$ cat src/rtl/select_max_par.sv
// select_max_par: arg-max over a snapshotted array of signed scores, LANES scores compared per cycle.
// Latency: ceil(NUM_CLASSES/LANES) edges after the start edge; result held while enable stays high.
// Optional macro SELECT_MAX_RUNNER_UP_EN adds runner-up value/index and best-minus-second margin.
module select_max_par #(
  parameter int NUM_CLASSES = 10,
  parameter int DATA_W      = 16,
  parameter int LANES       = 1,
  parameter int DIGIT_W     = 8
) (
  input  logic                      clk,
  input  logic                      reset,
  input  logic                      enable,
  input  logic signed [DATA_W-1:0]  in_data [NUM_CLASSES],
  output logic [DIGIT_W-1:0]        digit,
  output logic signed [DATA_W-1:0]  max,
  output logic                      layer_done,
  output logic                      busy
`ifdef SELECT_MAX_RUNNER_UP_EN
  ,
  output logic signed [DATA_W-1:0]  second,
  output logic [DIGIT_W-1:0]        second_digit,
  output logic signed [DATA_W:0]    margin
`endif
);

  // Pointer must reach past the last element by up to LANES-1 without wrapping.
  localparam int PTR_W = $clog2(NUM_CLASSES + LANES + 1);
  localparam int IDX_W = (NUM_CLASSES > 1) ? $clog2(NUM_CLASSES) : 1;
  localparam logic signed [DATA_W-1:0] MIN_VAL = {1'b1, {(DATA_W-1){1'b0}}};

  typedef enum logic [1:0] {IDLE, SCAN, DONE} state_t;

  state_t                     state_q;
  logic [PTR_W-1:0]           ptr_q;
  logic signed [DATA_W-1:0]   snap_q [NUM_CLASSES];
  logic signed [DATA_W-1:0]   best_val_q, best_val_d;
  logic [DIGIT_W-1:0]         best_idx_q, best_idx_d;
  logic [DIGIT_W-1:0]         digit_q;
  logic signed [DATA_W-1:0]   max_q;
  logic                       layer_done_q;
  logic                       busy_q;
  logic [PTR_W-1:0]           ptr_nxt;
  logic                       last_beat;
  logic [PTR_W-1:0]           pos;
  logic signed [DATA_W-1:0]   cand;

`ifdef SELECT_MAX_RUNNER_UP_EN
  logic signed [DATA_W-1:0]   sec_val_q, sec_val_d;
  logic [DIGIT_W-1:0]         sec_idx_q, sec_idx_d;
  logic                       sec_vld_q, sec_vld_d;
  logic signed [DATA_W-1:0]   second_q;
  logic [DIGIT_W-1:0]         second_digit_q;
  logic signed [DATA_W:0]     margin_q;
`endif

  // Final scan beat: this cycle's lanes cover the last element.
  always_comb begin
    ptr_nxt   = ptr_q + PTR_W'(LANES);
    last_beat = (ptr_nxt >= PTR_W'(NUM_CLASSES));
  end

  // Fold this cycle's lanes into the running best in ascending index order;
  // strict > keeps the lowest index on ties.
  always_comb begin
    best_val_d = best_val_q;
    best_idx_d = best_idx_q;
    pos        = '0;
    cand       = '0;
`ifdef SELECT_MAX_RUNNER_UP_EN
    sec_val_d  = sec_val_q;
    sec_idx_d  = sec_idx_q;
    sec_vld_d  = sec_vld_q;
`endif
    for (int l = 0; l < LANES; l++) begin
      pos = ptr_q + PTR_W'(l);
      if (pos < PTR_W'(NUM_CLASSES)) begin
        cand = snap_q[pos[IDX_W-1:0]];
        if (cand > best_val_d) begin
`ifdef SELECT_MAX_RUNNER_UP_EN
          // Element 0 replaces only the seed value, not a real score.
          if (pos != '0) begin
            sec_val_d = best_val_d;
            sec_idx_d = best_idx_d;
            sec_vld_d = 1'b1;
          end
`endif
          best_val_d = cand;
          best_idx_d = DIGIT_W'(pos);
        end
`ifdef SELECT_MAX_RUNNER_UP_EN
        else if ((pos != '0) && (!sec_vld_d || (cand > sec_val_d))) begin
          sec_val_d = cand;
          sec_idx_d = DIGIT_W'(pos);
          sec_vld_d = 1'b1;
        end
`endif
      end
    end
  end

  // Input snapshot taken on the start edge; contents are don't-care until then.
  always_ff @(posedge clk) begin
    if ((state_q == IDLE) && enable) begin
      for (int c = 0; c < NUM_CLASSES; c++) begin
        snap_q[c] <= in_data[c];
      end
    end
  end

  // Control FSM with registered outputs; reset wins over enable.
  always_ff @(posedge clk) begin
    if (reset) begin
      state_q        <= IDLE;
      ptr_q          <= '0;
      best_val_q     <= MIN_VAL;
      best_idx_q     <= '0;
      digit_q        <= '0;
      max_q          <= '0;
      layer_done_q   <= 1'b0;
      busy_q         <= 1'b0;
`ifdef SELECT_MAX_RUNNER_UP_EN
      sec_val_q      <= MIN_VAL;
      sec_idx_q      <= '0;
      sec_vld_q      <= 1'b0;
      second_q       <= '0;
      second_digit_q <= '0;
      margin_q       <= '0;
`endif
    end else begin
      case (state_q)
        IDLE: begin
          if (enable) begin
            ptr_q      <= '0;
            best_val_q <= MIN_VAL;
            best_idx_q <= '0;
            busy_q     <= 1'b1;
            state_q    <= SCAN;
`ifdef SELECT_MAX_RUNNER_UP_EN
            sec_val_q  <= MIN_VAL;
            sec_idx_q  <= '0;
            sec_vld_q  <= 1'b0;
`endif
          end
        end
        SCAN: begin
          if (!enable) begin
            // Abort: previous digit/max stay visible.
            ptr_q   <= '0;
            busy_q  <= 1'b0;
            state_q <= IDLE;
          end else begin
            ptr_q      <= ptr_nxt;
            best_val_q <= best_val_d;
            best_idx_q <= best_idx_d;
`ifdef SELECT_MAX_RUNNER_UP_EN
            sec_val_q  <= sec_val_d;
            sec_idx_q  <= sec_idx_d;
            sec_vld_q  <= sec_vld_d;
`endif
            if (last_beat) begin
              digit_q        <= best_idx_d;
              max_q          <= best_val_d;
              layer_done_q   <= 1'b1;
              busy_q         <= 1'b0;
              state_q        <= DONE;
`ifdef SELECT_MAX_RUNNER_UP_EN
              second_q       <= sec_val_d;
              second_digit_q <= sec_idx_d;
              margin_q       <= {best_val_d[DATA_W-1], best_val_d}
                              - {sec_val_d[DATA_W-1], sec_val_d};
`endif
            end
          end
        end
        DONE: begin
          // Holding enable high never restarts; it must drop first.
          if (!enable) begin
            layer_done_q <= 1'b0;
            state_q      <= IDLE;
          end
        end
        default: begin
          state_q <= IDLE;
          busy_q  <= 1'b0;
        end
      endcase
    end
  end

  assign digit      = digit_q;
  assign max        = max_q;
  assign layer_done = layer_done_q;
  assign busy       = busy_q;
`ifdef SELECT_MAX_RUNNER_UP_EN
  assign second       = second_q;
  assign second_digit = second_digit_q;
  assign margin       = margin_q;
`endif

endmodule

$ cat config.mk
export PLATFORM = asap7
export DESIGN_NAME = select_max_par
export DESIGN_NICKNAME = d
export VERILOG_FILES = /design/src/rtl/select_max_par.sv
export SDC_FILE = /design/constraint.sdc
export NUM_CORES = 1
export LEC_CHECK = 0
export BUFFER_PORTS_ARGS = -buffer_cell BUFx2_ASAP7_75t_R
export CORE_MARGIN = 1
export CORE_UTILIZATION = 60
export CORNER = TC
export DETAILED_ROUTE_END_ITERATION = 8
export PLACE_DENSITY = 0.95
export SLEW_MARGIN = 10
export SYNTH_ARGS = -nofsm -noshare
export SYNTH_HDL_FRONTEND = slang
export SYNTH_SLANG_ARGS = --single-unit
$ cat constraint.sdc
# times in ps, capacitances in fF
create_clock -name clk -period 806 [get_ports clk]
set_clock_uncertainty 10 [all_clocks]
set_input_delay 80.6 -clock clk [delete_from_list [all_inputs] [get_ports clk]]
set_output_delay 80.6 -clock clk [all_outputs]
set_load 0.5 [all_outputs]
# Word-level counts from Yosys, hierarchy flattened
# Memory sizes are Yosys's and may differ from the RTL's. A register that Yosys moved wholly into a read port is not among the register bits.
# Cells that the tools add are included.
# totals
mem_bits_rw	160
input_bits	163
wordCells	61
reg_bits	56
output_inout_bits	26
romBits	0
latch_bits	0
memories	1
# classes
n_addsub	1
mul	0
eq_ne	7
reduce_logical	10
div_mod_pow	0
order_cmp	3
n_bitwise	1
n_shift	0
mux	30
# memory_table
memory	words	word_bits	read_ports	rd_ports_with_merged_regs	wr	line	source
snap_q	10	16	1	1	10	35	logic signed [DATA_W-1:0] snap_q [NUM_CLASSES];
# ops
op	n
16-bit two-way mux	4
8-bit two-way mux	4
16-bit case mux with 2 select lines	1
16-bit > comparator	1
4-bit two-way mux	4
8-bit case mux with 2 select lines	1
3-bit AND reduction	4
1-bit two-way mux	8
2-bit two-way mux	4
2-bit inequality test (second input constant)	4
4-bit case mux with 2 select lines	1
2-bit case mux with 3 select lines	1
4-bit by 1-bit adder with 4-bit output (second input constant)	1
4-bit greater-or-equal comparator (second input constant)	1
4-bit < comparator (second input constant)	1
4-bit AND reduction	1
2-bit nonzero test	2
3-bit inequality test (second input constant)	1
1-bit case mux with 3 select lines	1
2-bit by 1-bit equality test with 1-bit output (second input constant)	1
2-bit equality test (second input constant)	1
2-bit logical NOT	1
1-bit case mux with 2 select lines	1
2-bit AND reduction	1
other kinds (2)	2

# Depth between registers and ports, before layout
# Gate-level depths: netlist of the first run.
# depth
depth_word	5
ltp_mapped	14
mapped_depth_nobuf	10

# Worst setup path before layout of the first run
# Ideal clock, no wire load.
# synth_timing
kind	register to register
from	register with a tool-made name
to	register max_q[12], in the netlist max[12]
setup_slack_ps	325.2
synth_period_minus_slack_ps	480.8
setup_ps	19.8
stages_incl_launch_ff	14
required_ps	776.2
n_path_buf	3
t_arrival_ps	451.1
cell_sequence	DFFHQNx1 BUFx6f BUFx3 NAND2x1 OA211x2 OR3x1 AO33x2 XOR2x2 AND4x1 AO32x1 AOI211x1 BUFx3 OAI21x1 AO31x2
# synth_lines
item	line	source
end signal: assignment	162	max_q <= best_val_d;
end: declaration	39	logic signed [DATA_W-1:0] max_q;

==> impl_metrics.xml, run 1 <==
<?xml version="1.0" encoding="UTF-8"?>
<metrics>
  <group name="timing">
    <metric name="timing.fmax" unit="MHz">1610</metric>
    <metric name="tns" unit="ps">0</metric>
    <metric name="finalHoldViolCount" unit="">0</metric>
    <metric name="whs" unit="ps">6.27</metric>
    <metric name="rsz0062_at_grt" unit="">no</metric>
    <metric name="slew-limit-headroom" unit="%">-1.12</metric>
    <metric name="post-route-min-period" unit="ps">623</metric>
    <metric name="setup_viol" unit="">0</metric>
    <metric name="finalMaxSlewViolations" unit="">20</metric>
    <metric name="slew_at_the_pin_closest_to_its_max_slew_limit" unit="ps">324</metric>
    <metric name="finalWorstSetupSlack" unit="ps">183</metric>
    <metric name="fin_crit_sh" unit="%">77.3</metric>
  </group>
  <group name="route">
    <metric name="avgRoutedWirePerCell" unit="um">2.31</metric>
    <metric name="detail_route.first_pass.iterations" unit="">4</metric>
    <metric name="remaining_drc_errors" unit="">0</metric>
    <metric name="via_count" unit="">12200</metric>
    <metric name="dr.first_iter.drc_count" unit="">465</metric>
    <metric name="detail_route.wirelength" unit="um">3700</metric>
    <metric name="antenna_violating_nets_post_route" unit="">0</metric>
    <metric name="vias_per_cell" unit="">7.58</metric>
  </group>
  <group name="floorplan">
    <metric name="die_height" unit="um">18.0</metric>
    <metric name="die_outline_width" unit="um">18.0</metric>
    <metric name="dieArea" unit="um2">324</metric>
    <metric name="start_util" unit="%">61.6</metric>
    <metric name="core_region_area" unit="um2">249</metric>
    <metric name="floorplan_row_count" unit="">58</metric>
    <metric name="design.portCount" unit="">189</metric>
  </group>
  <group name="cts">
    <metric name="clock-sinks" unit="">220</metric>
    <metric name="cts.clk_slew.worst_paths" unit="ps">17</metric>
    <metric name="numCtsBuffers" unit="">25</metric>
    <metric name="cts_root_buffer" unit="">BUFx4_ASAP7_75t_R</metric>
    <metric name="cts_tree" unit="">done</metric>
    <metric name="ctsLongestPathBuffers" unit="">3</metric>
    <metric name="worst_skew_pair.late_latency" unit="ps">102</metric>
    <metric name="htree_levels" unit="">1</metric>
  </group>
  <group name="placement">
    <metric name="place.port_buffers" unit="">188</metric>
    <metric name="placement.setup.worst_slack" unit="ps">210</metric>
    <metric name="hpwl_after_dpl" unit="um">2460</metric>
    <metric name="finalWeightedCongestion" unit="">0.616</metric>
  </group>
  <group name="layout">
    <metric name="fillerInstances" unit="">1058</metric>
    <metric name="multiInputGateArea" unit="um2">79.1</metric>
    <metric name="antenna-diode-count" unit="">0</metric>
    <metric name="register_area" unit="um2">64.2</metric>
    <metric name="layout_area_growth_over_synthesis" unit="%">17.9</metric>
    <metric name="nets" unit="">1634</metric>
    <metric name="fraction_of_final_layout_cells_with_drive_strength_greater_than_1" unit="%">37.2</metric>
  </group>
  <group name="pwr">
    <metric name="power.density" unit="mW/mm2">4410</metric>
    <metric name="leakagePower" unit="nW">152</metric>
    <metric name="vdd.ir_drop.worst" unit="mV">2.13</metric>
  </group>
  <group name="synth">
    <metric name="postSynthNetCount" unit="">1355</metric>
    <metric name="synth.ff_latch_count" unit="">220</metric>
    <metric name="number_of_warnings_printed_during_yosys_synthesis" unit="">7</metric>
    <metric name="synth_cell_types" unit="">40</metric>
    <metric name="count_of_mapped_cells_out_of_synthesis" unit="">1192</metric>
    <metric name="post_synth_instance_area" unit="um2">154</metric>
    <metric name="postSynthAreaPerCell" unit="um2">0.129</metric>
    <metric name="synth.yosys.seq_area_share" unit="%">41.7</metric>
  </group>
  <group name="setup_path">
    <metric name="setup.worst_path.class" unit="">flop to flop</metric>
    <metric name="critPathRequiredTime" unit="ps">880</metric>
    <metric name="worst_setup_path_end_kind" unit="">flop</metric>
    <metric name="largest_driver_fanout_on_the_critical_path" unit="">98</metric>
    <metric name="timing.critical_path.arrival" unit="ps">697</metric>
    <metric name="startpoint_type" unit="">flop</metric>
    <metric name="reg2reg_depth" unit="">11</metric>
  </group>
  <group name="outcome">
    <metric name="failing_checks" unit="">slew limit</metric>
    <metric name="run_status" unit="">finished with violations</metric>
  </group>
  <group name="grt">
    <metric name="first_global_vias" unit="">11200</metric>
    <metric name="largest_net_degree_at_the_start_of_global_routing" unit="">167</metric>
    <metric name="grt_first_pass_wirelength" unit="um">5670</metric>
    <metric name="groute.usage.overall" unit="%">13.4</metric>
    <metric name="grt_overflow_total" unit="">0</metric>
  </group>
  <group name="min_path">
    <metric name="min_delay_path_depth" unit="">3</metric>
    <metric name="hp-class" unit="">input pin to flop</metric>
  </group>
  <group name="run">
    <metric name="drv_cap" unit="">0</metric>
  </group>
</metrics>
-- cell type report --
type | count | share of cell area, %
Multi-Input combinational cell | 802 | 43.7
Sequential cell | 220 | 35.4
Timing Repair Buffer | 341 | 13.9
Clock buffer | 43 | 3.14
Inverter | 81 | 1.97
Tap cell | 116 | 1.87
Clock inverter | 1 | 0.0644
-- report_power, final --
| part | switching (W) | internal (W) | leakage, nW |
|---|---|---|---|
| Clock | 0.000113 | 0.000127 | 7.37 |
| Sequential | 0.0000258 | 0.000363 | 50.0 |
| Combinational | 0.0000778 | 0.0000919 | 94.8 |
| Total | 0.000216 | 0.000582 | 152 |
-- Yosys cell counts --
library cell / count / area share [%]
AOI21x1_ASAP7_75t_R: 9 / 0.68
BUFx6f_ASAP7_75t_R: 2 / 0.19
XNOR2x2_ASAP7_75t_R: 3 / 0.31
AND3x1_ASAP7_75t_R: 32 / 1.8
BUFx2_ASAP7_75t_R: 73 / 3.5
INVx2_ASAP7_75t_R: 2 / 0.076
INVx1_ASAP7_75t_R: 79 / 2.2
AOI22x1_ASAP7_75t_R: 5 / 0.47
NOR2x1_ASAP7_75t_R: 175 / 10
OAI21x1_ASAP7_75t_R: 16 / 1.2
AO211x2_ASAP7_75t_R: 1 / 0.15
BUFx4f_ASAP7_75t_R: 1 / 0.076
XOR2x1_ASAP7_75t_R: 1 / 0.11
NOR3x1_ASAP7_75t_R: 2 / 0.21
DFFHQNx1_ASAP7_75t_R: 220 / 42
AND4x1_ASAP7_75t_R: 15 / 1.0
NAND2x1_ASAP7_75t_R: 44 / 2.5
AND2x2_ASAP7_75t_R: 86 / 4.9
XNOR2x1_ASAP7_75t_R: 2 / 0.23
AO22x1_ASAP7_75t_R: 8 / 0.68
OAI22x1_ASAP7_75t_R: 6 / 0.57
AO222x2_ASAP7_75t_R: 4 / 0.46
MAJx2_ASAP7_75t_R: 2 / 0.17
AO31x2_ASAP7_75t_R: 12 / 1.8
AO32x1_ASAP7_75t_R: 9 / 0.68
AO221x1_ASAP7_75t_R: 20 / 1.9
OA21x2_ASAP7_75t_R: 9 / 0.60
AOI211x1_ASAP7_75t_R: 4 / 0.46
OA22x2_ASAP7_75t_R: 6 / 0.57
OA33x2_ASAP7_75t_R: 1 / 0.095
AND3x2_ASAP7_75t_R: 1 / 0.066
OR2x2_ASAP7_75t_R: 4 / 0.23
OR3x1_ASAP7_75t_R: 55 / 3.1
AOI221x1_ASAP7_75t_R: 2 / 0.27
AO21x1_ASAP7_75t_R: 231 / 13
XOR2x2_ASAP7_75t_R: 3 / 0.31
AO33x2_ASAP7_75t_R: 6 / 0.57
BUFx3_ASAP7_75t_R: 13 / 0.74
OA31x2_ASAP7_75t_R: 1 / 0.14
OA211x2_ASAP7_75t_R: 27 / 2.0
-- cell families (layout without fill, tap and decap cells) --
kind of cell / count (synthesis) / in the layout / synth area share, %
and+or+nand+nor: 414 / 414 / 23.8
adders and majority gates: 2 / 2 / 0.171
AOI/OAI and AO/OA: 377 / 377 / 26.5
DFF: 220 / 220 / 41.7
buffers and inverters: 170 / 466 / 6.79
xor gates and xnor gates: 9 / 9 / 0.968
-- worst paths after layout --
kind | start | end | slack [ps]
max | flop | best_val_q[0]$_SDFFE_PP0P_ | 183
min | in_data[122] | snap_q[2][10]$_DFFE_PP_ | 6
max reg2reg | flop | best_val_q[0]$_SDFFE_PP0P_ | 183
min reg2reg | best_idx_q[7]$_SDFFE_PP0P_ | best_idx_q[7]$_SDFFE_PP0P_ | 51
-- metrics by stage --
stage | cells | utilization [%] | cell area [um2] | power, W
floorplan | 1192 | - | 154 | 0.000523
global placement | 1417 | 66.1 | 165 | 0.000548
detailed placement | 1417 | 66.1 | 165 | 0.000550
CTS | 1604 | 72.6 | 181 | 0.000790
global route | 1604 | 72.6 | 181 | 0.000815
finish | 1604 | 72.6 | 181 | 0.000799
-- layout by cell type (no fill, tap or decap), drive strengths merged --
cell,netlist,final
BUF,89,384
AO221,20,20
AO31,12,12
INV,81,82
NOR2,175,175
AOI221,2,2
OAI21,16,16
AND4,15,15
AO222,4,4
AND3,33,33
MAJ,2,2
AO211,1,1
AND2,86,86
AOI21,9,9
OA211,27,27
OA33,1,1
AO22,8,8
OA21,9,9
DFFHQN,220,220
OA31,1,1
OR2,4,4
AOI211,4,4
XOR2,4,4
AO33,6,6
OA22,6,6
NAND2,44,44
AOI22,5,5
NOR3,2,2
AO21,231,231
AO32,9,9
OR3,55,55
OAI22,6,6
XNOR2,5,5
-- sequential cells by signal, summed over array words and instances, names as in the netlist, named ones only --
register    flops
layer_done      1
ptr_q           4
best_val_q     16
snap_q        160
max            16
best_idx_q      8
state_q         2
digit           8
busy            1
-- critical path: stages, from the launching register on --
cell and delay, ps:
DFFHQNx3_ASAP7_75t_R 73, BUFx6f_ASAP7_75t_R 48, AND2x2_ASAP7_75t_R 47, AO21x1_ASAP7_75t_R 23, AO22x1_ASAP7_75t_R 27, OA33x2_ASAP7_75t_R 50
XNOR2x2_ASAP7_75t_R 34, AND4x1_ASAP7_75t_R 31, AND3x2_ASAP7_75t_R 37, AOI21x1_ASAP7_75t_R 61, NAND2x1_ASAP7_75t_R 81, AO221x1_ASAP7_75t_R 54
-- routing by layer --
metal | part of all wire [%] | vias up | wire length, um | track usage [%]
M1 | - | 4640 | - | -
M2 | 32 | 6210 | 1180 | 29.1
M3 | 49 | 1122 | 1820 | 28.0
M4 | 13 | 189 | 498 | 3.81
M5 | 5.4 | 2 | 201 | 4.60
M6 | 0 | 0 | 0 | 0
M7 | 0 | - | 0 | 0
-- what timing repair did --
action | 4_1_cts | 5_1_grt
hold buffers | 143 | 0
endpoints found under the hold margin | 143 | 0
endpoints found under the setup margin | 0 | 0
resized for setup | 0 | 0
setup buffers | 0 | 0
(Power assumes the default switching activity.)
==> inputs of run 2 (changes only) <==
--- a/config.mk
+++ b/config.mk
@@ -5,12 +5,13 @@
 export SDC_FILE = /design/constraint.sdc
 export NUM_CORES = 1
 export LEC_CHECK = 0
+export ABC_AREA = 1
 export BUFFER_PORTS_ARGS = -buffer_cell BUFx2_ASAP7_75t_R
 export CORE_MARGIN = 1
-export CORE_UTILIZATION = 60
+export CORE_UTILIZATION = 58
 export CORNER = TC
 export DETAILED_ROUTE_END_ITERATION = 8
-export PLACE_DENSITY = 0.95
+export PLACE_DENSITY = 0.92
 export SLEW_MARGIN = 10
 export SYNTH_ARGS = -nofsm -noshare
 export SYNTH_HDL_FRONTEND = slang
==> constraint.sdc (replaced) <==
# times in ps, capacitances in fF
create_clock -name clk -period 608 [get_ports clk]
set_clock_uncertainty 10 [all_clocks]
set_input_delay 60.8 -clock clk [delete_from_list [all_inputs] [get_ports clk]]
set_output_delay 60.8 -clock clk [all_outputs]
set_load 0.5 [all_outputs]
==> impl_metrics.xml, run 2 <==
<?xml version="1.0" encoding="UTF-8"?>
<metrics>
  <group name="grt">
    <metric name="groute.usage.overall" unit="%">14.4</metric>
    <metric name="first_global_vias" unit="">13200</metric>
    <metric name="grt_first_pass_wirelength" unit="um">6780</metric>
    <metric name="largest_net_degree_at_the_start_of_global_routing" unit="">105</metric>
    <metric name="grt_overflow_total" unit="">0</metric>
  </group>
  <group name="timing">
    <metric name="post-route-min-period" unit="ps">590</metric>
    <metric name="tns" unit="ps">0</metric>
    <metric name="slew-limit-headroom" unit="%">26.4</metric>
    <metric name="whs" unit="ps">4.05</metric>
    <metric name="finalHoldViolCount" unit="">0</metric>
    <metric name="finalWorstSetupSlack" unit="ps">18.0</metric>
    <metric name="rsz0062_at_grt" unit="">no</metric>
    <metric name="finalMaxSlewViolations" unit="">0</metric>
    <metric name="slew_at_the_pin_closest_to_its_max_slew_limit" unit="ps">235</metric>
    <metric name="timing.fmax" unit="MHz">1690</metric>
    <metric name="setup_viol" unit="">0</metric>
    <metric name="fin_crit_sh" unit="%">97.0</metric>
  </group>
  <group name="cts">
    <metric name="worst_skew_pair.late_latency" unit="ps">101</metric>
    <metric name="cts-resized-gates" unit="">0</metric>
    <metric name="numCtsBuffers" unit="">26</metric>
    <metric name="cts_tree" unit="">done</metric>
    <metric name="htree_levels" unit="">1</metric>
    <metric name="ctsLongestPathBuffers" unit="">3</metric>
    <metric name="cts.clk_slew.worst_paths" unit="ps">16</metric>
    <metric name="clock-sinks" unit="">220</metric>
    <metric name="cts_root_buffer" unit="">BUFx4_ASAP7_75t_R</metric>
  </group>
  <group name="route">
    <metric name="via_count" unit="">13600</metric>
    <metric name="detail_route.wirelength" unit="um">4410</metric>
    <metric name="dr.first_iter.drc_count" unit="">255</metric>
    <metric name="vias_per_cell" unit="">6.99</metric>
    <metric name="remaining_drc_errors" unit="">0</metric>
    <metric name="antenna_violating_nets_post_route" unit="">0</metric>
    <metric name="detail_route.first_pass.iterations" unit="">4</metric>
    <metric name="avgRoutedWirePerCell" unit="um">2.26</metric>
  </group>
  <group name="synth">
    <metric name="synth.ff_latch_count" unit="">220</metric>
    <metric name="post_synth_instance_area" unit="um2">171</metric>
    <metric name="synth_top_flop_cell" unit="">DFFHQNx1_ASAP7_75t_R</metric>
    <metric name="postSynthNetCount" unit="">1500</metric>
    <metric name="postSynthAreaPerCell" unit="um2">0.128</metric>
    <metric name="synth_top_area_share" unit="%">37.5</metric>
    <metric name="synth_async_sr_flop_share" unit="%">0</metric>
    <metric name="post-synth-top-area-cell" unit="">DFFHQNx1_ASAP7_75t_R</metric>
    <metric name="count_of_mapped_cells_out_of_synthesis" unit="">1337</metric>
    <metric name="synth_cell_types" unit="">33</metric>
    <metric name="yosys.cell_count.top_type" unit="">NOR2x1_ASAP7_75t_R</metric>
    <metric name="number_of_warnings_printed_during_yosys_synthesis" unit="">7</metric>
    <metric name="synth_top_cells_by_count" unit="">NOR2x1_ASAP7_75t_R (294), DFFHQNx1_ASAP7_75t_R (220), AO21x1_ASAP7_75t_R (200)</metric>
    <metric name="synth.area.top_cells" unit="">DFFHQNx1_ASAP7_75t_R (37%), NOR2x1_ASAP7_75t_R (15%), AOI21x1_ASAP7_75t_R (12%), AO21x1_ASAP7_75t_R (10%), OAI21x1_ASAP7_75t_R (5.0%)</metric>
    <metric name="synth.yosys.seq_area_share" unit="%">37.5</metric>
  </group>
  <group name="layout">
    <metric name="mostFrequentLayoutCell" unit="">BUFx2_ASAP7_75t_R</metric>
    <metric name="fraction_of_final_layout_cells_with_drive_strength_greater_than_1" unit="%">36.5</metric>
    <metric name="final_core_utilization" unit="%">72.8</metric>
    <metric name="fillerInstances" unit="">1152</metric>
    <metric name="register_with_the_most_flip_flops" unit="">snap_q</metric>
    <metric name="layout_common_cells" unit="">BUFx2_ASAP7_75t_R (524), NOR2x1_ASAP7_75t_R (294), DFFHQNx1_ASAP7_75t_R (219)</metric>
    <metric name="layout_area_growth_over_synthesis" unit="%">23.8</metric>
    <metric name="antenna-diode-count" unit="">0</metric>
    <metric name="nets" unit="">1970</metric>
    <metric name="largest_reg_flops" unit="">160</metric>
    <metric name="instances_no_fill" unit="">1952</metric>
  </group>
  <group name="pwr">
    <metric name="clockPowerShare" unit="%">29.8</metric>
    <metric name="power_switching_share" unit="%">30.5</metric>
    <metric name="leakagePower" unit="nW">177</metric>
    <metric name="seqPwrFrac" unit="%">44.8</metric>
    <metric name="netSwitchingPower" unit="W">0.000361</metric>
    <metric name="pwr-share-comb" unit="%">25.4</metric>
    <metric name="intPower" unit="W">0.000825</metric>
    <metric name="power.density" unit="mW/mm2">5600</metric>
    <metric name="vdd.ir_drop.worst" unit="mV">2.33</metric>
  </group>
  <group name="setup_path">
    <metric name="worst_path_dominant_cell_family" unit="">simple AND/OR/NAND/NOR gates</metric>
    <metric name="critPathRequiredTime" unit="ps">688</metric>
    <metric name="startpoint_type" unit="">flop</metric>
    <metric name="crit_path_cell_trace" unit="">BUFx6f &gt; NOR2x1 &gt; OAI21x1 &gt; AOI21x1 &gt; AOI21x1 &gt; NOR2x1 &gt; NOR2x1 &gt; NOR2x1 &gt; NAND2x1 &gt; OAI21x1 &gt; AOI21x1 &gt; BUFx3 &gt; NOR3x1 &gt; OAI21x1 &gt; AOI21x1</metric>
    <metric name="maximum_cell_stage_delay_along_the_critical_path" unit="ps">73</metric>
    <metric name="largest_driver_fanout_on_the_critical_path" unit="">86</metric>
    <metric name="worst_setup_path_end_kind" unit="">flop</metric>
    <metric name="setup.worst_path.class" unit="">flop to flop</metric>
    <metric name="timing.critical_path.buf_inv" unit="">2</metric>
    <metric name="critPathSlowestCell" unit="">BUFx3_ASAP7_75t_R</metric>
    <metric name="timing.critical_path.arrival" unit="ps">670</metric>
    <metric name="ff2ff_setup_slack" unit="ps">18</metric>
  </group>
  <group name="placement">
    <metric name="placement.setup.worst_slack" unit="ps">37.1</metric>
    <metric name="place.port_buffers" unit="">188</metric>
    <metric name="finalWeightedCongestion" unit="">0.572</metric>
    <metric name="hpwl_after_dpl" unit="um">2610</metric>
    <metric name="dp.cells" unit="">1576</metric>
  </group>
  <group name="floorplan">
    <metric name="start_util" unit="%">58.8</metric>
    <metric name="floorplan_row_count" unit="">63</metric>
    <metric name="die_outline_width" unit="um">19.2</metric>
    <metric name="core_region_area" unit="um2">291</metric>
    <metric name="design.portCount" unit="">189</metric>
    <metric name="dieArea" unit="um2">368</metric>
    <metric name="die_height" unit="um">19.2</metric>
  </group>
  <group name="min_path">
    <metric name="hp-class" unit="">input pin to flop</metric>
    <metric name="worstHoldStart" unit="">reset</metric>
  </group>
  <group name="outcome">
    <metric name="run_status" unit="">finished, final reports clean</metric>
  </group>
  <group name="run">
    <metric name="drv_cap" unit="">0</metric>
  </group>
</metrics>
==> run 2: cell count changes in the layout (fill, tap and decap cells not counted), sizes merged, moves of 15 or more <==
cell	previous run	this run
AND2	86	29
NAND2	44	73
BUF	384	578
AOI21	9	169
OAI21	16	74
OR3	55	2
OA211	27	2
NOR2	175	297
NOR3	2	19
AO221	20	0
AND3	33	7
AO21	231	200
AND4	15	0
INV	82	109
==> run 2: power groups by stage <==
stage / Combinational (W) / Clock, W / Sequential [W]
CTS: 0.000288 / 0.000348 / 0.000529
global route: 0.000312 / 0.000365 / 0.000533
detailed placement: 0.000253 / 0 / 0.000541
global placement: 0.000250 / 0 / 0.000541
floorplan: 0.000228 / 0 / 0.000535
finish: 0.000301 / 0.000354 / 0.000531
==> run 2: cell type report <==
type,count,area (um2),area share [%]
multi-input combinational,919,92.8,43.8
tap,126,3.67,1.73
timing repair buffer,533,39.8,18.8
sequential,220,64.2,30.3
clock buffer,45,6.43,3.03
inverter,107,4.84,2.28
clock inverter,2,0.146,0.0688
==> run 2: cell families after synthesis <==
| family | share of synthesized area, % |
|---|---|
| flops | 37.5 |
| compound gates | 28.6 |
| buf+inv | 8.31 |
| xor+xnor | 1.41 |
| simple gates | 24.2 |
==> run 2: path summary, 6_finish.rpt <==
| kind | endpoint | cells past startpoint |
|---|---|---|
| max | best_idx_q[3]$_SDFFE_PP0P_ | 15 |
| min | digit[0]$_SDFFE_PP0P_ | 4 |
| max reg2reg | best_idx_q[3]$_SDFFE_PP0P_ | 15 |
| min reg2reg | best_idx_q[6]$_SDFFE_PP0P_ | 1 |
==> run 2: per-stage QoR <==
step	cell area, um2	power (W)
finish	212	0.00119
global route	212	0.00121
CTS	211	0.00117
detailed placement	181	0.000795
global placement	181	0.000791
floorplan	171	0.000763
==> run 2: per-layer routing <==
metal / GRT usage [%] / wire [um] / vias to the layer above
M1: - / - / 5271
M2: 29.8 / 1420 / 7220
M3: 32.3 / 2320 / 973
M4: 3.52 / 472 / 180
M5: 4.08 / 198 / 0
M6: 0 / 0 / 0
M7: 0 / 0 / -
==> run 2: what timing repair did <==
item                                    in CTS  in global routing
hold buffers                               324                  0
setup buffers                                0                  3
endpoints found under the setup margin       0                 38
endpoints found under the hold margin      169                  0
==> run 2: worst reg2reg max path: cells and delay by family (launching register included) <==
kind / cells / stage delay, ps
buf+inv: 2 / 137
simple gates: 6 / 215
compound gates: 7 / 148
flops: 1 / 71
==> inputs of run 3 (changes only) <==
--- a/config.mk
+++ b/config.mk
@@ -11,6 +11,7 @@
 export CORE_UTILIZATION = 58
 export CORNER = TC
 export DETAILED_ROUTE_END_ITERATION = 8
+export HOLD_SLACK_MARGIN = 10.0
 export PLACE_DENSITY = 0.92
 export SLEW_MARGIN = 10
 export SYNTH_ARGS = -nofsm -noshare
==> impl_metrics.xml, run 3 (synthesis results as in run 2) <==
<?xml version="1.0" encoding="UTF-8"?>
<metrics>
  <group name="outcome">
    <metric name="run_status" unit="">finished, final reports clean</metric>
  </group>
  <group name="layout">
    <metric name="fillerInstances" unit="">1000</metric>
    <metric name="largest_reg_flops" unit="">160</metric>
    <metric name="register_with_the_most_flip_flops" unit="">snap_q</metric>
    <metric name="layout_area_growth_over_synthesis" unit="%">30.6</metric>
    <metric name="nets" unit="">2130</metric>
    <metric name="final_core_utilization" unit="%">76.8</metric>
    <metric name="layout_common_cells" unit="">BUFx2_ASAP7_75t_R (685), NOR2x1_ASAP7_75t_R (294), DFFHQNx1_ASAP7_75t_R (219)</metric>
    <metric name="mostFrequentLayoutCell" unit="">BUFx2_ASAP7_75t_R</metric>
    <metric name="antenna-diode-count" unit="">0</metric>
    <metric name="fraction_of_final_layout_cells_with_drive_strength_greater_than_1" unit="%">41.6</metric>
  </group>
  <group name="pwr">
    <metric name="power.density" unit="mW/mm2">5570</metric>
    <metric name="post-layout-total-power" unit="W">0.00125</metric>
    <metric name="vdd.ir_drop.worst" unit="mV">2.55</metric>
    <metric name="leakagePower" unit="nW">188</metric>
  </group>
  <group name="timing">
    <metric name="fin_crit_sh" unit="%">96.9</metric>
    <metric name="finalHoldViolCount" unit="">0</metric>
    <metric name="finalMaxSlewViolations" unit="">0</metric>
    <metric name="setup_viol" unit="">0</metric>
    <metric name="post-route-min-period" unit="ps">589</metric>
    <metric name="slew_at_the_pin_closest_to_its_max_slew_limit" unit="ps">233</metric>
    <metric name="slew-limit-headroom" unit="%">27.3</metric>
    <metric name="rsz0062_at_grt" unit="">no</metric>
    <metric name="tns" unit="ps">0</metric>
    <metric name="timing.fmax" unit="MHz">1700</metric>
  </group>
  <group name="route">
    <metric name="via_count" unit="">15200</metric>
    <metric name="avgRoutedWirePerCell" unit="um">2.44</metric>
    <metric name="m2Wirelength" unit="um">1490</metric>
    <metric name="vias_per_cell" unit="">7.18</metric>
    <metric name="dr_wl_m4" unit="um">663</metric>
    <metric name="detail_route.first_pass.iterations" unit="">4</metric>
    <metric name="m3WireLength" unit="um">2700</metric>
    <metric name="remaining_drc_errors" unit="">0</metric>
    <metric name="detail_route.wirelength" unit="um">5150</metric>
    <metric name="antenna_violating_nets_post_route" unit="">0</metric>
    <metric name="dr.first_iter.drc_count" unit="">426</metric>
  </group>
  <group name="setup_path">
    <metric name="setup.worst_path.class" unit="">flop to flop</metric>
    <metric name="startpoint_type" unit="">flop</metric>
    <metric name="reg2reg_depth" unit="">14</metric>
    <metric name="timing.critical_path.arrival" unit="ps">666</metric>
    <metric name="ff2ff_setup_slack" unit="ps">19</metric>
    <metric name="end_of_the_worst_register_to_register_path" unit="">best_val_q[2]$_SDFFE_PP0P_</metric>
    <metric name="critPathRequiredTime" unit="ps">685</metric>
    <metric name="largest_driver_fanout_on_the_critical_path" unit="">86</metric>
    <metric name="worst_setup_path_end_kind" unit="">flop</metric>
  </group>
  <group name="min_path">
    <metric name="hp-class" unit="">input pin to flop</metric>
    <metric name="worstHoldStart" unit="">enable</metric>
    <metric name="timing.hold.worst_endpoint" unit="">state_q[1]$_SDFFE_PP0P_</metric>
    <metric name="min_delay_path_depth" unit="">4</metric>
  </group>
  <group name="cts">
    <metric name="clock-sinks" unit="">220</metric>
    <metric name="ctsLongestPathBuffers" unit="">3</metric>
    <metric name="cts_root_buffer" unit="">BUFx4_ASAP7_75t_R</metric>
    <metric name="cts.clk_slew.worst_paths" unit="ps">17</metric>
    <metric name="htree_levels" unit="">1</metric>
    <metric name="numCtsBuffers" unit="">26</metric>
    <metric name="worst_skew_pair.late_latency" unit="ps">103</metric>
    <metric name="cts_tree" unit="">done</metric>
  </group>
  <group name="grt">
    <metric name="groute.usage.overall" unit="%">14.3</metric>
    <metric name="grt_first_pass_wirelength" unit="um">6710</metric>
    <metric name="first_global_vias" unit="">13100</metric>
    <metric name="grt_overflow_total" unit="">0</metric>
    <metric name="largest_net_degree_at_the_start_of_global_routing" unit="">105</metric>
  </group>
  <group name="placement">
    <metric name="hpwl_after_dpl" unit="um">2610</metric>
    <metric name="finalWeightedCongestion" unit="">0.572</metric>
    <metric name="place.port_buffers" unit="">188</metric>
  </group>
  <group name="floorplan">
    <metric name="design.portCount" unit="">189</metric>
    <metric name="die_height" unit="um">19.2</metric>
    <metric name="dieArea" unit="um2">368</metric>
    <metric name="die_outline_width" unit="um">19.2</metric>
    <metric name="floorplan_row_count" unit="">63</metric>
    <metric name="core_region_area" unit="um2">291</metric>
    <metric name="start_util" unit="%">58.8</metric>
  </group>
  <group name="run">
    <metric name="drv_cap" unit="">0</metric>
  </group>
</metrics>
-- run 3: changes by cell type in the layout (fill, tap and decap cells not counted), sizes merged --
cell	delta
BUF	+160
-- run 3: worst max path at each step --
stage | startpoint | endpoint | slack, ps
2_1_floorplan | flop | max[6]$_SDFFE_PP0P_ | 175
4_1_cts | flop | best_val_q[8]$_SDFFE_PP0P_ | 27
6_report | flop | best_val_q[2]$_SDFFE_PP0P_ | 19
3_3_place_gp | flop | best_idx_q[3]$_SDFFE_PP0P_ | 44
5_1_grt | flop | best_val_q[2]$_SDFFE_PP0P_ | 15
3_5_place_dp | flop | best_idx_q[1]$_SDFFE_PP0P_ | 37
-- run 3: through the flow --
stage	hold slack, ps	std cells	cell area, um2	setup WS, ps
final	10.1	2112	224	18.8
after global routing	8.57	2112	224	15.3
after CTS	-27.8	1950	211	27.1
after detailed placement	46.6	1576	181	37.1
after global placement	46.6	1576	181	43.6
after floorplan	45.1	1337	171	175
-- run 3: per-layer routing --
layer	up-vias	track usage (%)	part of all wire (%)
M1	5591	-	-
M2	7858	30.2	29
M3	1495	31.1	53
M4	225	3.82	13
M5	0	4.04	5.7
M6	0	0	0
M7	-	0	0
-- run 3: worst max-delay path, cell delays in order, from the launching register on --
cell and delay [ps]:
DFFHQNx3_ASAP7_75t_R 72, BUFx6f_ASAP7_75t_R 68, NOR2x1_ASAP7_75t_R 37, OA21x2_ASAP7_75t_R 33
AOI21x1_ASAP7_75t_R 40, NOR2x1_ASAP7_75t_R 37, NOR2x2_ASAP7_75t_R 21, NOR2x1_ASAP7_75t_R 16
NAND2x1_ASAP7_75t_R 13, OAI21x1_ASAP7_75t_R 13, AOI21x1_ASAP7_75t_R 17, BUFx3_ASAP7_75t_R 74
NOR3x1_ASAP7_75t_R 42, OAI21x1_ASAP7_75t_R 21, AOI21x1_ASAP7_75t_R 12
-- run 3: cell type report --
type / instances / area (um2) / area share [%]
timing repair buffer: 693 / 51.5 / 23.0
sequential: 220 / 64.2 / 28.7
multi-input combinational: 919 / 92.8 / 41.5
clock buffer: 45 / 6.43 / 2.88
clock inverter: 2 / 0.146 / 0.0652
inverter: 107 / 4.84 / 2.17
tap: 126 / 3.67 / 1.64
-- run 3: report_power, final --
| part | switching [W] | internal (W) |
|---|---|---|
| clock | 0.000165 | 0.000194 |
| combinational | 0.000178 | 0.000174 |
| sequential | 0.0000455 | 0.000488 |
| total | 0.000388 | 0.000857 |
-- run 3: repair_timing --
item                                    in CTS  in global routing
hold endpoints to repair                   170                 61
endpoints found under the setup margin       0                 32
hold buffers                               327                158
setup buffers                                0                  2
resized for setup                            0                  0
